==> config.mk <==
export PLATFORM = ihp-sg13g2
export DESIGN_NAME = oam_dma_arbiter
export DESIGN_NICKNAME = d
export VERILOG_FILES = /design/src/rtl/oam_dma_arbiter.sv
export SDC_FILE = /design/constraint.sdc
export NUM_CORES = 1
export LEC_CHECK = 0
export BUFFER_PORTS_ARGS = -buffer_cell sg13g2_buf_2
export CAP_MARGIN = 20
export CELL_PAD_IN_SITES_DETAIL_PLACEMENT = 0
export CELL_PAD_IN_SITES_GLOBAL_PLACEMENT = 1
export CORE_UTILIZATION = 35
export DETAILED_ROUTE_END_ITERATION = 10
export HOLD_SLACK_MARGIN = 0.15
export PLACE_DENSITY = 0.87
export SLEW_MARGIN = 0
export SYNTH_ARGS = -nofsm -noshare
export SYNTH_HDL_FRONTEND = slang
export SYNTH_SLANG_ARGS = --single-unit
==> constraint.sdc <==
create_clock -name clk -period 1.3 [get_ports clk]
set_input_delay 0.325 -clock clk [delete_from_list [all_inputs] [get_ports clk]]
set_output_delay 0.325 -clock clk [all_outputs]
set_load 0.01 [all_outputs]
==> src/rtl/oam_dma_arbiter.sv <==
// ---------------------------------------------------------------------------
// oam_dma_arbiter
// Sprite-DMA engine and bus arbiter between the 2A03 CPU core and the
// external memory bus. A CPU write to DMA_TRIG_ADDR latches a source page.
// The block then stalls the CPU through cpu_rdy and copies 256 bytes from
// {page, 00..FF} to OAM_DATA_ADDR as alternating get/put cycles.
//
// Ports:
//   clk        in   system clock, all flops rise-edge
//   rst_n      in   asynchronous active-low reset
//   cpu_addr   in   [15:0] CPU address bus
//   cpu_dout   in   [7:0]  CPU write data
//   cpu_rw     in   CPU direction, 1=read 0=write
//   cpu_rdy    out  CPU ready; 0 stalls CPU read cycles
//   mem_din    in   [7:0]  read data from the memory bus
//   bus_addr   out  [15:0] arbitrated address
//   bus_dout   out  [7:0]  arbitrated write data
//   bus_rw     out  arbitrated direction, 1=read
//   dma_active out  high whenever a transfer is in progress
// ---------------------------------------------------------------------------
module oam_dma_arbiter #(
    parameter logic [15:0] DMA_TRIG_ADDR = 16'h4014,
    parameter logic [15:0] OAM_DATA_ADDR = 16'h2004
) (
    input  logic        clk,
    input  logic        rst_n,
    input  logic [15:0] cpu_addr,
    input  logic [7:0]  cpu_dout,
    input  logic        cpu_rw,
    output logic        cpu_rdy,
    input  logic [7:0]  mem_din,
    output logic [15:0] bus_addr,
    output logic [7:0]  bus_dout,
    output logic        bus_rw,
    output logic        dma_active
);

    typedef enum logic [2:0] {
        ST_IDLE  = 3'd0,
        ST_HALT  = 3'd1,
        ST_ALIGN = 3'd2,
        ST_READ  = 3'd3,
        ST_WRITE = 3'd4
    } state_t;

    state_t      state_r;
    state_t      state_nxt_s;
    logic [7:0]  page_r;
    logic [7:0]  page_nxt_s;
    logic [7:0]  idx_r;
    logic [7:0]  idx_nxt_s;
    logic [7:0]  data_r;
    logic [7:0]  data_nxt_s;
    logic        par_r;
    logic        trig_s;

    assign trig_s = (cpu_rw == 1'b0) && (cpu_addr == DMA_TRIG_ADDR);

    // State, source page, byte index, data latch and free-running slot parity
    always_ff @(posedge clk or negedge rst_n) begin
        if (!rst_n) begin
            state_r <= ST_IDLE;
            page_r  <= 8'h00;
            idx_r   <= 8'h00;
            data_r  <= 8'h00;
            par_r   <= 1'b0;
        end else begin
            state_r <= state_nxt_s;
            page_r  <= page_nxt_s;
            idx_r   <= idx_nxt_s;
            data_r  <= data_nxt_s;
            // par=0 marks a get slot, par=1 a put slot; runs in every state
            par_r   <= ~par_r;
        end
    end

    // Next-state decode and bus steering
    always_comb begin
        state_nxt_s = state_r;
        page_nxt_s  = page_r;
        idx_nxt_s   = idx_r;
        data_nxt_s  = data_r;
        bus_addr    = cpu_addr;
        bus_dout    = cpu_dout;
        bus_rw      = cpu_rw;
        case (state_r)
            ST_IDLE: begin
                if (trig_s) begin
                    page_nxt_s  = cpu_dout;
                    idx_nxt_s   = 8'h00;
                    state_nxt_s = ST_HALT;
                end else begin
                    state_nxt_s = ST_IDLE;
                end
            end
            ST_HALT: begin
                // A CPU write cannot be halted; wait for its first read cycle.
                // Triggers seen here are deliberately ignored.
                if (cpu_rw) begin
                    state_nxt_s = par_r ? ST_READ : ST_ALIGN;
                end else begin
                    state_nxt_s = ST_HALT;
                end
            end
            ST_ALIGN: begin
                bus_rw      = 1'b1;
                state_nxt_s = ST_READ;
            end
            ST_READ: begin
                bus_addr    = {page_r, idx_r};
                bus_rw      = 1'b1;
                data_nxt_s  = mem_din;
                state_nxt_s = ST_WRITE;
            end
            ST_WRITE: begin
                bus_addr  = OAM_DATA_ADDR;
                bus_dout  = data_r;
                bus_rw    = 1'b0;
                idx_nxt_s = idx_r + 8'd1;
                if (idx_r == 8'hFF) begin
                    state_nxt_s = ST_IDLE;
                end else begin
                    state_nxt_s = ST_READ;
                end
            end
            default: begin
                state_nxt_s = ST_IDLE;
            end
        endcase
    end

    assign cpu_rdy    = (state_r == ST_IDLE);
    assign dma_active = (state_r != ST_IDLE);

endmodule

-- Yosys cells after proc, flatten, opt, wreduce, memory -nomap -nowiden
Cells that the tools add are included.
W data, S select, Z words.
- register bits: 28
- input port bits: 35
- output and inout bits: 27
- word-level logic and storage cells: 32
- add/sub/neg operators: 1
- eq/ne operators: 7
- multiplexer cells: 10
- bitwise gates (word level): 2
- reductions and logical operators: 7
- operators by type and width (kind ; number):
    $pmux W16 S2 ; 1
    $eq A16 B15 Y1 const B ; 1
    $mux W8 ; 2
    $pmux W8 S2 ; 1
    $pmux W3 S5 ; 1
    $add A8 B1 Y8 const B ; 1
    $eq A8 B8 Y1 const B ; 1
    $eq A3 B2 Y1 const B ; 2
    $mux W2 ; 2
    $reduce_and A2 Y1 ; 2
    $eq A3 B1 Y1 const B ; 1
    $eq A3 B3 Y1 const B ; 1
    $logic_not A3 Y1 ; 1
    $reduce_bool A3 Y1 ; 1
    $mux W1 ; 2
    $ne A2 B1 Y1 const B ; 1
    $not A1 Y1 ; 2
    $pmux W1 S2 ; 1
    $reduce_bool A2 Y1 ; 1
    $reduce_or A2 Y1 ; 1
    $logic_and A1 B1 Y1 ; 1

-- Longest topological paths before layout
Gate-level depths: netlist of run 1.
- depth in word-level cells: 4
- depth in mapped cells: 6
- depth with buffers taken out: 4

-- Worst setup path before layout of run 1
Ideal clock, no wire load.
- path type: in2reg
- start: input port cpu_addr[13]
- end: register page_r[0]
- setup time: 0.122 ns
- arrival: 1.193 ns
- required time: 1.178 ns
- setup slack: -0.015 ns
- stages on the path: 4
- path buffers: 0
- path through: nor4_1 -> nand4_1 -> nor3_2 -> mux2_1
- word-level cells in the longest chain between the ends: 3
- RTL lines (item ; RTL line ; text):
    start, declared ; 27 ; input logic [15:0] cpu_addr,
    $eq A16 B15 Y1 ; 57 ; assign trig_s = (cpu_rw == 1'b0) && (cpu_addr == DMA_TRIG_ADDR);
    $logic_and A1 B1 Y1 ; 57 ;
    $reduce_and A2 Y1 (no source line) ; - ;
    end signal, assigned ; 69 ; page_r <= page_nxt_s;
    end, declared ; 48 ; logic [7:0] page_r;
No other way between the ends.
A chain may end at the register's enable or synchronous reset.

-- Worst setup path after layout of run 1
- start: register state_r[1]
- end: output port bus_dout[0]
- word-level cells in the longest chain between the ends: 2
- RTL lines (item ; RTL line ; text):
    start, declared ; 46 ; state_t state_r;
    start signal, assigned ; 68 ; state_r <= state_nxt_s;
    $eq A3 B3 Y1 ; 86 ; case (state_r)
    $mux W8 ; 86 ;
    end, declared ; 33 ; output logic [7:0] bus_dout,
No other way between the ends.

==> impl_summary.log, run 1 <==
INFO  metric result_of_the_run = complete, but fails checks
INFO  metric violations = negative setup slack
INFO  metric first_global_vias = between 1500 and 2000
INFO  metric final_hpwl_from_detailed_placement = roughly 5300 µm
INFO  metric detailroute.wirelength.metal3 = 3001 µm
INFO  metric complex_gate_fraction_of_the_synthesized_area = 12.68%
INFO  metric multi_input_comb_area = 1319 µm²
INFO  metric clk_transition_reported_paths = 0.05 ns
INFO  metric clock-skew-final = ~0.0055 ns
INFO  metric rows = 23
INFO  metric drive_gt1_share = 32.09%
INFO  metric layout_worst_path_cycle_share = 103.1%
INFO  metric antenna_found_initial = 0
INFO  metric final_net_count = 305
INFO  metric n_antenna_cell = 0
INFO  metric launch_instance_of_the_worst_register_to_register_path = state_r[1]
INFO  metric ys_types = 24
INFO  metric drt-metal2-wl = 3571 µm
INFO  metric cts_hold_buffers = 0
INFO  metric mappedNetlistNets = 208
INFO  metric worst-path-max-fanout = 8
INFO  metric global_route.overflow_total = 0
INFO  metric ff_latch_area = 1377 µm²
INFO  metric worst_hold_path_type = flip-flop to flip-flop
INFO  metric clock_sink_count = 28
INFO  metric via_count = 1542
INFO  metric power_leakage = 0.2756 µW
INFO  metric startpoint = state_r[1]
INFO  metric vdd_ir_drop_max = approximately 7.2 mV
INFO  metric cellPowerDensity = 753.1 nW/µm²
INFO  metric grt_first_pass_wirelength = 10170 µm
INFO  metric setup_total_negative_slack = -0.2599 ns
INFO  metric ys_warn_count = 1
INFO  metric synthesis.instances = 173
INFO  metric power_frac_comb = 35.9%
INFO  metric yosys-mux-area-fraction = 16.43%
INFO  metric share_of_total_power_in_sequential_cells = between 50 and 60%
INFO  metric number_of_max_fanout_violations_in_the_final_report = 0
INFO  metric cts_tree = built
INFO  metric clock-root-buffer = buf_4
INFO  metric pre_cts_ws = -0.07069 ns
INFO  metric worst_setup_path_start_kind = flip-flop
INFO  metric detail_route.vias_per_cell = 5.754
INFO  metric h-tree-depth = 2
INFO  metric timing.final.setup_violations = 9
INFO  metric maximum_clock_rate = around 750 MHz
INFO  metric post-route-min-period = 1.340 ns
INFO  metric combinational_family_with_the_most_area_after_synthesis = multiplexers
INFO  metric placed_inst_area = 3573 µm²
INFO  metric arrival = 1.02 ns
INFO  metric internal_power = 2096 µW
INFO  metric gp_routability_congestion = 0.5595
INFO  metric max_slew_margin = 89.34%
INFO  metric tapcell.inserted = 0
INFO  metric grt_setup_unrepaired = yes
INFO  metric cts_made_buffers = 5
INFO  metric most-common-layout-cells = buf_2, mux2_1, dfrbpq_1, buf_1, inv_1
INFO  metric post-route-worst-setup-slack = -0.04007 ns
INFO  metric ys_seq_elements = 28
INFO  metric total_switching_power = 760.7 µW
INFO  metric drt_iter0_markers = roughly 110
INFO  metric first_pass_iters = 4
INFO  metric design_power_total = roughly 2900 µW
INFO  metric cp_data_required_time = 0.98 ns
INFO  metric drc_errors = 0
INFO  metric layout.cells.most_common = buf_2
INFO  metric final_antenna_net_count = 0
INFO  metric critPathKind = flip-flop to output port
INFO  metric starting_density_of_the_core = between 30% and 40%
INFO  metric dieWidth = 125.6 µm
INFO  metric placeableCoreArea = 7845 µm²
INFO  metric design.die.area = ~16000 µm²
INFO  metric ioPinCount = 62
INFO  metric largest_net_degree_at_the_start_of_global_routing = 9
INFO  metric power.share.switching = between 20% and 30%
INFO  metric report.final.hold_viol_count = 0
INFO  metric max_cap_viols = 0
INFO  metric instances_no_fill = 268
INFO  metric p_clk_share = 11.0%
INFO  metric post_synth_xor_area_fraction = 0.5055%
INFO  metric place_inst = 252
INFO  metric num-fill-cells = 463
INFO  metric synth_sequential_area_ratio = 47.77%
INFO  metric area_growth_from_synthesis_to_final_layout = 32.09%
INFO  metric synth.avg_cell_area = 16.60 µm²
INFO  metric cts_max_path_buffers = 2
INFO  metric post_synth_and_or_nand_nor_area_fraction = 16.05%
INFO  metric hp_start = par_r
INFO  metric synthesis.area = 2872 µm²
INFO  metric totalWireLength = between 6000 and 7000 µm
INFO  metric wl_metal4 = about 110 µm
INFO  metric slew_viol_final = 0
INFO  metric gr-usage-all-layers = about 5.8%
INFO  metric setup.worst_path.end_class = output port
INFO  metric tightest_slew = 0.2673 ns
INFO  metric postLayoutCellArea = 3794 µm²
INFO  metric avgRoutedWirePerCell = around 25 µm
INFO  metric placement.io_buffers = 61
INFO  metric clkLatencyLatePin = around 0.20 ns
INFO  metric dieHeight = 125.6 µm
[sequential cells by signal, summed over array words and instances (netlist names)]
signal and count:
par_r 1, page_r 8, idx_r 8, data_r 8, state_r 3
[timing repair]
item	4_1_cts	5_1_grt
pin swaps	7	11
endpoints found under the hold margin	0	0
setup endpoints to repair	24	40
resized for setup	11	7
setup buffers	6	7
[power groups by stage]
stage               sequential, µW  clock [µW]  combinational [µW]
CTS                           1520         322                 977
global placement              1530           0                 890
finish                        1520         313                1030
detailed placement            1530           0                 906
global route                  1530         351                1120
floorplan                     1520           0                 530
[layout make-up]
type,instances,share of cell area (%)
Timing Repair Buffer,98,23.53
Clock buffer,5,1.913
Multi-Input combinational cell,113,34.77
Sequential cell,28,36.30
Inverter,24,3.491
[kinds of logic after synthesis]
| logic type | count (synthesis) |
|---|---|
| and+or+nand+nor | 50 |
| AOI/OAI and AO/OA | 36 |
| buffers and inverters | 32 |
| DFF | 28 |
| muxes | 26 |
| xor gates and xnor gates | 1 |
[cell usage after synthesis (all sizes together)]
cell | instances | area share (%)
a21o | 1 | 0.44
a21oi | 4 | 1.3
a22oi | 19 | 7.2
and2 | 2 | 0.63
and4 | 2 | 1.0
buf | 8 | 2.0
dfrbpq | 28 | 48
inv | 24 | 4.5
mux2 | 26 | 16
nand2 | 12 | 3.0
nand2b | 2 | 0.63
nand3 | 6 | 1.9
nand3b | 2 | 0.88
nand4 | 3 | 1.1
nor2 | 7 | 1.9
nor2b | 7 | 2.2
nor3 | 3 | 1.2
nor4 | 2 | 0.76
o21ai | 12 | 3.8
or2 | 1 | 0.32
or3 | 1 | 0.44
xnor2 | 1 | 0.51
[layer usage]
layer	global-route usage (%)	up-vias	share of wire (%)
Metal3	9.460	28	45
Metal1	-	821	-
Metal4	0	0	1.6
Metal5	0	-	0
Metal2	14.34	693	53
[worst paths after layout]
check	to	slack (ns)	depth (start not counted)
worst max-delay path	bus_dout[0]	-0.04	6
worst max register to register	page_r[1]	0.09	7
max in group asynchronous	idx_r[7]	0.63	2
worst min register to register	par_r	0.25	1
worst min-delay path	par_r	0.25	1
min in group asynchronous	data_r[1]	0.37	1
[worst max-delay path: stages, from the launching register on]
cell	delay, ns
dfrbpq_2	0.21
nor2_2	0.09
buf_1	0.10
nand2_2	0.08
buf_8	0.11
mux2_1	0.14
buf_2	0.09
[metrics by stage]
| step | hold WS (ns) | utilization (%) |
|---|---|---|
| 6_report | 0.2469 | 48.36 |
| 5_1_grt | 0.2598 | 48.36 |
| 4_1_cts | 0.2511 | 47.34 |
| 3_5_place_dp | 0.2346 | 45.54 |
| 3_3_place_gp | 0.2322 | 45.54 |
| 2_1_floorplan | 0.2210 | - |
No activity file was read; power rests on OpenSTA's default activity.
==> run 2, diff against run 1 <==
--- a/config.mk
+++ b/config.mk
@@ -9,6 +9,7 @@
 export CAP_MARGIN = 20
 export CELL_PAD_IN_SITES_DETAIL_PLACEMENT = 0
 export CELL_PAD_IN_SITES_GLOBAL_PLACEMENT = 1
+export CORE_MARGIN = 20
 export CORE_UTILIZATION = 35
 export DETAILED_ROUTE_END_ITERATION = 10
 export HOLD_SLACK_MARGIN = 0.15
==> run 2 against run 1 <==
  * The run still ends with negative setup slack unresolved
  * Critical path depth did not move
  * Sequential share of layout area rose by 0.23 points
  * Clock-buffer cell count did not move
  * Register-to-register slack improved by 0.02 ns
  * Setup slack got worse by 0.020 ns
  * Cell count fell by 1.5%
==> impl_summary.log, run 2 (same netlist as run 1, synthesis figures left out) <==
INFO  metric result_of_the_run = complete, but fails checks
INFO  metric violations = negative setup slack
INFO  metric power_frac_comb = 35.6%
INFO  metric worst-path-max-fanout = 4
INFO  metric cts_hold_buffers = 0
INFO  metric final_hpwl_from_detailed_placement = between 5000 and 6000 µm
INFO  metric clock-root-buffer = buf_4
INFO  metric vdd_ir_drop_max = 4.972 mV
INFO  metric dieHeight = 130.6 µm
INFO  metric drt_iter0_markers = 61
INFO  metric gr-usage-all-layers = 5.291%
INFO  metric post-route-worst-setup-slack = -0.05982 ns
INFO  metric max_slew_margin = roughly nine tenths
INFO  metric placement.io_buffers = 61
INFO  metric critPathBufInv = 3
INFO  metric global_route.overflow_total = 0
INFO  metric cp_slowest_cell = dfrbpq_2
INFO  metric largest_net_degree_at_the_start_of_global_routing = 9
INFO  metric drc_errors = 0
INFO  metric power_leakage = 0.2775 µW
INFO  metric number_of_max_fanout_violations_in_the_final_report = 0
INFO  metric tapcell.inserted = 0
INFO  metric area_growth_from_synthesis_to_final_layout = 31.27%
INFO  metric first_global_vias = 1529
INFO  metric drive_gt1_share = 32.58%
INFO  metric worst_hold_path_type = flip-flop to flip-flop
INFO  metric total_switching_power = 750.2 µW
INFO  metric dieWidth = 130.6 µm
INFO  metric antenna_found_initial = 0
INFO  metric worst_setup_path_start_kind = flip-flop
INFO  metric n_antenna_cell = 0
INFO  metric slew_viol_final = 0
INFO  metric top_regs = data_r: 8 flops, idx_r: 8 flops, page_r: 8 flops
INFO  metric cts_made_buffers = 5
INFO  metric layout.cells.most_common = buf_2
INFO  metric avgRoutedWirePerCell = 25.17 µm
INFO  metric clkLatencyLatePin = 0.20 ns
INFO  metric most-common-layout-cells = buf_2, mux2_1, dfrbpq_1
INFO  metric wl_metal4 = ~190 µm
INFO  metric h-tree-depth = 2
INFO  metric final_net_count = 301
INFO  metric gp_routability_congestion = 0.5563
INFO  metric final_util = 48.06%
INFO  metric crit_chain = nor2b_2, a22oi_1, buf_1, a22oi_1, inv_1, buf_2
INFO  metric setup_total_negative_slack = -0.7155 ns
INFO  metric ioPinCount = 62
INFO  metric clock-skew-final = 0.004061 ns
INFO  metric starting_density_of_the_core = roughly 37%
INFO  metric power.share.switching = 26.40%
INFO  metric hold-worst-slack = 0.2458 ns
INFO  metric totalWireLength = 6645 µm
INFO  metric grt_setup_unrepaired = yes
INFO  metric post-route-min-period = 1.360 ns
INFO  metric critPathKind = flip-flop to output port
INFO  metric cp_data_required_time = 0.98 ns
INFO  metric cts_tree = built
INFO  metric clk_transition_reported_paths = 0.05 ns
INFO  metric timing.final.setup_violations = 23
INFO  metric layout_worst_path_cycle_share = 104.6%
INFO  metric tightest_slew = 0.2788 ns
INFO  metric internal_power = 2091 µW
INFO  metric max_cap_viols = 0
INFO  metric via_count = 1503
INFO  metric path_common_cell = a22oi_1
INFO  metric cellPowerDensity = 753.6 nW/µm²
INFO  metric detail_route.vias_per_cell = 5.693
INFO  metric grt_first_pass_wirelength = 9813 µm
INFO  metric arrival = 1.03 ns
INFO  metric critPathMaxStageDelay = 0.20 ns
INFO  metric setup.worst_path.end_class = output port
INFO  metric first_pass_iters = 4
INFO  metric rows = 23
INFO  metric p_clk_share = around 11%
INFO  metric instances_no_fill = 264
INFO  metric design.die.area = between 15000 and 20000 µm²
INFO  metric placeableCoreArea = roughly 7800 µm²
INFO  metric drt-metal2-wl = 3477 µm
INFO  metric share_of_total_power_in_sequential_cells = a little over half
INFO  metric maximum_clock_rate = 735.4 MHz
INFO  metric place_inst = 252
INFO  metric final_antenna_net_count = 0
INFO  metric clock_sink_count = 28
INFO  metric critical_path.top_delay_family = buffers and inverters
INFO  metric cts_max_path_buffers = 2
INFO  metric detailroute.wirelength.metal3 = 2974 µm
INFO  metric report.final.hold_viol_count = 0
## run 2: power by group through the flow
stage / logic, µW / clock network [µW] / registers [µW]
3_5_place_dp: 927 / 0 / 1520
2_1_floorplan: 530 / 0 / 1520
5_1_grt: 1110 / 348 / 1530
3_3_place_gp: 913 / 0 / 1520
6_report: 1010 / 318 / 1510
4_1_cts: 988 / 322 / 1520
## run 2: metrics by stage
step / area (µm²) / power, µW / worst slack, ns
after floorplan: 2872 / 2048 / 0.001039
after global placement: 3594 / 2436 / 0.02491
after detailed placement: 3594 / 2450 / -0.01359
after CTS: 3734 / 2826 / -0.05623
after global routing: 3770 / 2981 / -0.1318
final: 3770 / 2841 / -0.05982
## run 2: repair_timing
action | CTS | global route
gates resized for setup | 14 | 1
pin swaps | 13 | 3
hold endpoints to repair | 0 | 0
setup endpoints to repair | 24 | 24
setup buffers | 4 | 3
## run 2: worst reg2reg max path: stages (launching register included)
cell	delay, ns
dfrbpq_2	0.20
nor2_2	0.09
buf_2	0.10
buf_1	0.11
nand4_1	0.15
nor3_2	0.12
buf_1	0.14
mux2_1	0.17
## run 2: worst paths after layout
| kind | startpoint | end | slack (ns) | cells past startpoint |
|---|---|---|---|---|
| max in group asynchronous | rst_n | data_r[7] | 0.63 | 2 |
| setup / recovery | state_r[0] | bus_addr[7] | -0.06 | 6 |
| hold reg to reg | par_r | par_r | 0.25 | 1 |
| min in group asynchronous | rst_n | page_r[0] | 0.36 | 1 |
| setup reg to reg | state_r[1] | page_r[2] | 0.11 | 7 |
| hold / removal | par_r | par_r | 0.25 | 1 |
## run 2: metal layers
layer	vias up	track usage (%)	part of all wire (%)
Metal5	-	0	0
Metal4	0	0	2.9
Metal3	28	8.463	45
Metal2	662	13.31	52
Metal1	813	-	-
## run 2: area by class of cell
cell class                      count  area (µm²)
Fill cell                         459        4075
Sequential cell                    28        1377
Multi-Input combinational cell    113        1321
Timing Repair Buffer               94       869.1
Inverter                           24       130.6
Clock buffer                        5       72.58
==> run 3, diff against run 2 <==
--- a/config.mk
+++ b/config.mk
@@ -9,12 +9,13 @@
 export CAP_MARGIN = 20
 export CELL_PAD_IN_SITES_DETAIL_PLACEMENT = 0
 export CELL_PAD_IN_SITES_GLOBAL_PLACEMENT = 1
+export CORE_ASPECT_RATIO = 0.5
 export CORE_MARGIN = 20
 export CORE_UTILIZATION = 35
 export DETAILED_ROUTE_END_ITERATION = 10
 export HOLD_SLACK_MARGIN = 0.15
 export PLACE_DENSITY = 0.87
-export SLEW_MARGIN = 0
+export SLEW_MARGIN = 20
 export SYNTH_ARGS = -nofsm -noshare
 export SYNTH_HDL_FRONTEND = slang
 export SYNTH_SLANG_ARGS = --single-unit
==> run 3 against run 2 <==
  * The flow still finishes with violations (negative setup slack)
  * Fmax barely moved
  * Sequential share of layout area rose by 0.28 points
  * Combinational power barely moved
  * Power barely moved
  * Global-route usage barely moved
  * Critical endpoint is now bus_addr[8]
==> impl_summary.log, run 3 (same netlist as run 1, synthesis figures left out) <==
INFO  metric most-common-layout-cells = buf_2, mux2_1, dfrbpq_1
INFO  metric number_of_max_fanout_violations_in_the_final_report = 0
INFO  metric multi_input_comb_area = 1321 µm²
INFO  metric design_power_total = 2839 µW
INFO  metric layout.cells.most_common = buf_2
INFO  metric final_antenna_net_count = 0
INFO  metric critical_path.top_delay_family = buffers and inverters
INFO  metric detailroute.wirelength.metal3 = 2420 µm
INFO  metric r2r_setup_slack = 0.08 ns
INFO  metric final_hpwl_from_detailed_placement = 5516 µm
INFO  metric vdd_ir_drop_max = between 8 and 9 mV
INFO  metric clk_transition_reported_paths = 0.05 ns
INFO  metric layout_worst_path_cycle_share = 104.5%
INFO  metric largest_net_degree_at_the_start_of_global_routing = 9
INFO  metric rows = 16
INFO  metric holdPathEnd = par_r
INFO  metric area_growth_from_synthesis_to_final_layout = 30.26%
INFO  metric critPathMaxStageDelay = ~0.21 ns
INFO  metric drt-metal2-wl = 4315 µm
INFO  metric worst_setup_path_start_kind = flip-flop
INFO  metric drt_iter0_markers = 70
INFO  metric n_antenna_cell = 0
INFO  metric max_slew_margin = roughly 90%
INFO  metric violations = negative setup slack
INFO  metric maximum_clock_rate = between 700 and 800 MHz
INFO  metric post-route-worst-setup-slack = -0.05886 ns
INFO  metric post-route-min-period = about 1.4 ns
INFO  metric worst-path-max-fanout = 7
INFO  metric ff_latch_area = 1377 µm²
INFO  metric critPathKind = flip-flop to output port
INFO  metric cts_max_path_buffers = 2
INFO  metric cellPowerDensity = 758.9 nW/µm²
INFO  metric starting_density_of_the_core = 37.19%
INFO  metric wl_metal4 = 80 µm
INFO  metric final_net_count = a little under 300
INFO  metric cts_hold_buffers = 0
INFO  metric setup.worst_path.end_class = output port
INFO  metric clock-root-buffer = buf_4
INFO  metric first_pass_iters = 4
INFO  metric detail_route.vias_per_cell = slightly below 6
INFO  metric dieHeight = 104.1 µm
INFO  metric avgRoutedWirePerCell = 26.11 µm
INFO  metric gp_routability_congestion = 0.4960
INFO  metric hold-worst-slack = between 0.2 and 0.25 ns
INFO  metric worstHoldPathCells = 1
INFO  metric arrival = around 1.0 ns
INFO  metric reg2regPathDepth = 8
INFO  metric clock_sink_count = 28
INFO  metric cp_data_required_time = 0.98 ns
INFO  metric h-tree-depth = 2
INFO  metric design.die.area = 17490 µm²
INFO  metric tapcell.inserted = 0
INFO  metric timing.final.setup_violations = 23
INFO  metric cp_slowest_cell = dfrbpq_2
INFO  metric clkLatencyLatePin = 0.20 ns
INFO  metric cts_tree = built
INFO  metric regToRegEndpoint = page_r[3]
INFO  metric hp_start = par_r
INFO  metric crit_chain = nor2b_2, a22oi_1, buf_2, a22oi_1, inv_1, buf_2
INFO  metric critPathBufInv = 3
INFO  metric antenna_found_initial = 0
INFO  metric first_global_vias = 1571
INFO  metric ioPinCount = 62
INFO  metric worst_hold_path_type = flip-flop to flip-flop
INFO  metric slew_viol_final = 0
INFO  metric placeableCoreArea = just under 8000 µm²
INFO  metric via_count = 1504
INFO  metric max_cap_viols = 0
INFO  metric grt_setup_unrepaired = yes
INFO  metric report.final.hold_viol_count = 0
INFO  metric top_regs = data_r: 8 flops, idx_r: 8 flops, page_r: 8 flops
INFO  metric gr-usage-all-layers = 5.322%
INFO  metric totalWireLength = 6815 µm
INFO  metric num-fill-cells = 471
INFO  metric grt_first_pass_wirelength = roughly 11000 µm
INFO  metric clock-skew-final = 0.003791 ns
INFO  metric launch_instance_of_the_worst_register_to_register_path = state_r[1]
INFO  metric drc_errors = 0
INFO  metric placement.io_buffers = 61
INFO  metric result_of_the_run = complete, but fails checks
INFO  metric dieWidth = 168.1 µm
INFO  metric cts_made_buffers = 5
INFO  metric pre_cts_ws = -0.01611 ns
INFO  metric drive_gt1_share = 32.18%
INFO  metric global_route.overflow_total = 0
INFO  metric tightest_slew = 0.2451 ns
INFO  metric power_leakage = 0.2667 µW
-- run 3: stage by stage --
| stage | instances | setup TNS (ns) | util (%) | cell area, µm² |
|---|---|---|---|---|
| 2_1_floorplan | 173 | 0 | - | 2872 |
| 3_3_place_gp | 247 | 0 | 45.86 | 3542 |
| 3_5_place_dp | 247 | -0.03729 | 45.86 | 3542 |
| 4_1_cts | 259 | -0.1938 | 47.91 | 3700 |
| 5_1_grt | 261 | -2.201 | 48.45 | 3741 |
| 6_report | 261 | -0.7199 | 48.45 | 3741 |
-- run 3: per-layer routing --
layer / up-vias / share of wire [%] / global-route usage (%)
Metal1: 807 / - / -
Metal4: 0 / 1.2 / 0
Metal5: - / 0 / 0
Metal2: 673 / 63 / 15.45
Metal3: 24 / 36 / 6.998
-- run 3: final cells by class --
class                   count  area share [%]
inverters                  24           3.492
clock buffers               5           1.940
flip-flops and latches     28           36.81
repair buffers             91           22.45
multi-input cells         113           35.31
-- run 3: worst max-delay path by stage --
stage               slack [ns]     endpoint  depth (start not counted)         start
global placement          0.02    page_r[0]                          6  cpu_addr[12]
CTS                      -0.03  bus_addr[8]                          6    state_r[0]
floorplan                0.001    page_r[0]                          4  cpu_addr[13]
finish                   -0.06  bus_addr[8]                          6    state_r[0]
detailed placement       -0.02    page_r[3]                          6  cpu_addr[13]
global route             -0.12  bus_addr[8]                          6    state_r[0]
-- run 3: timing repair --
item                                    4_1_cts  5_1_grt
setup buffers                                 7        2
pin swaps                                    15        5
resized for setup                            12        5
endpoints found under the setup margin       23       24
endpoints found under the hold margin         0        0
-- run 3: power breakdown --
| group | switching, µW | internal [µW] |
|---|---|---|
| sequential | 90.4 | 1440 |
| combinational | 492 | 504 |
| clock | 175 | 142 |
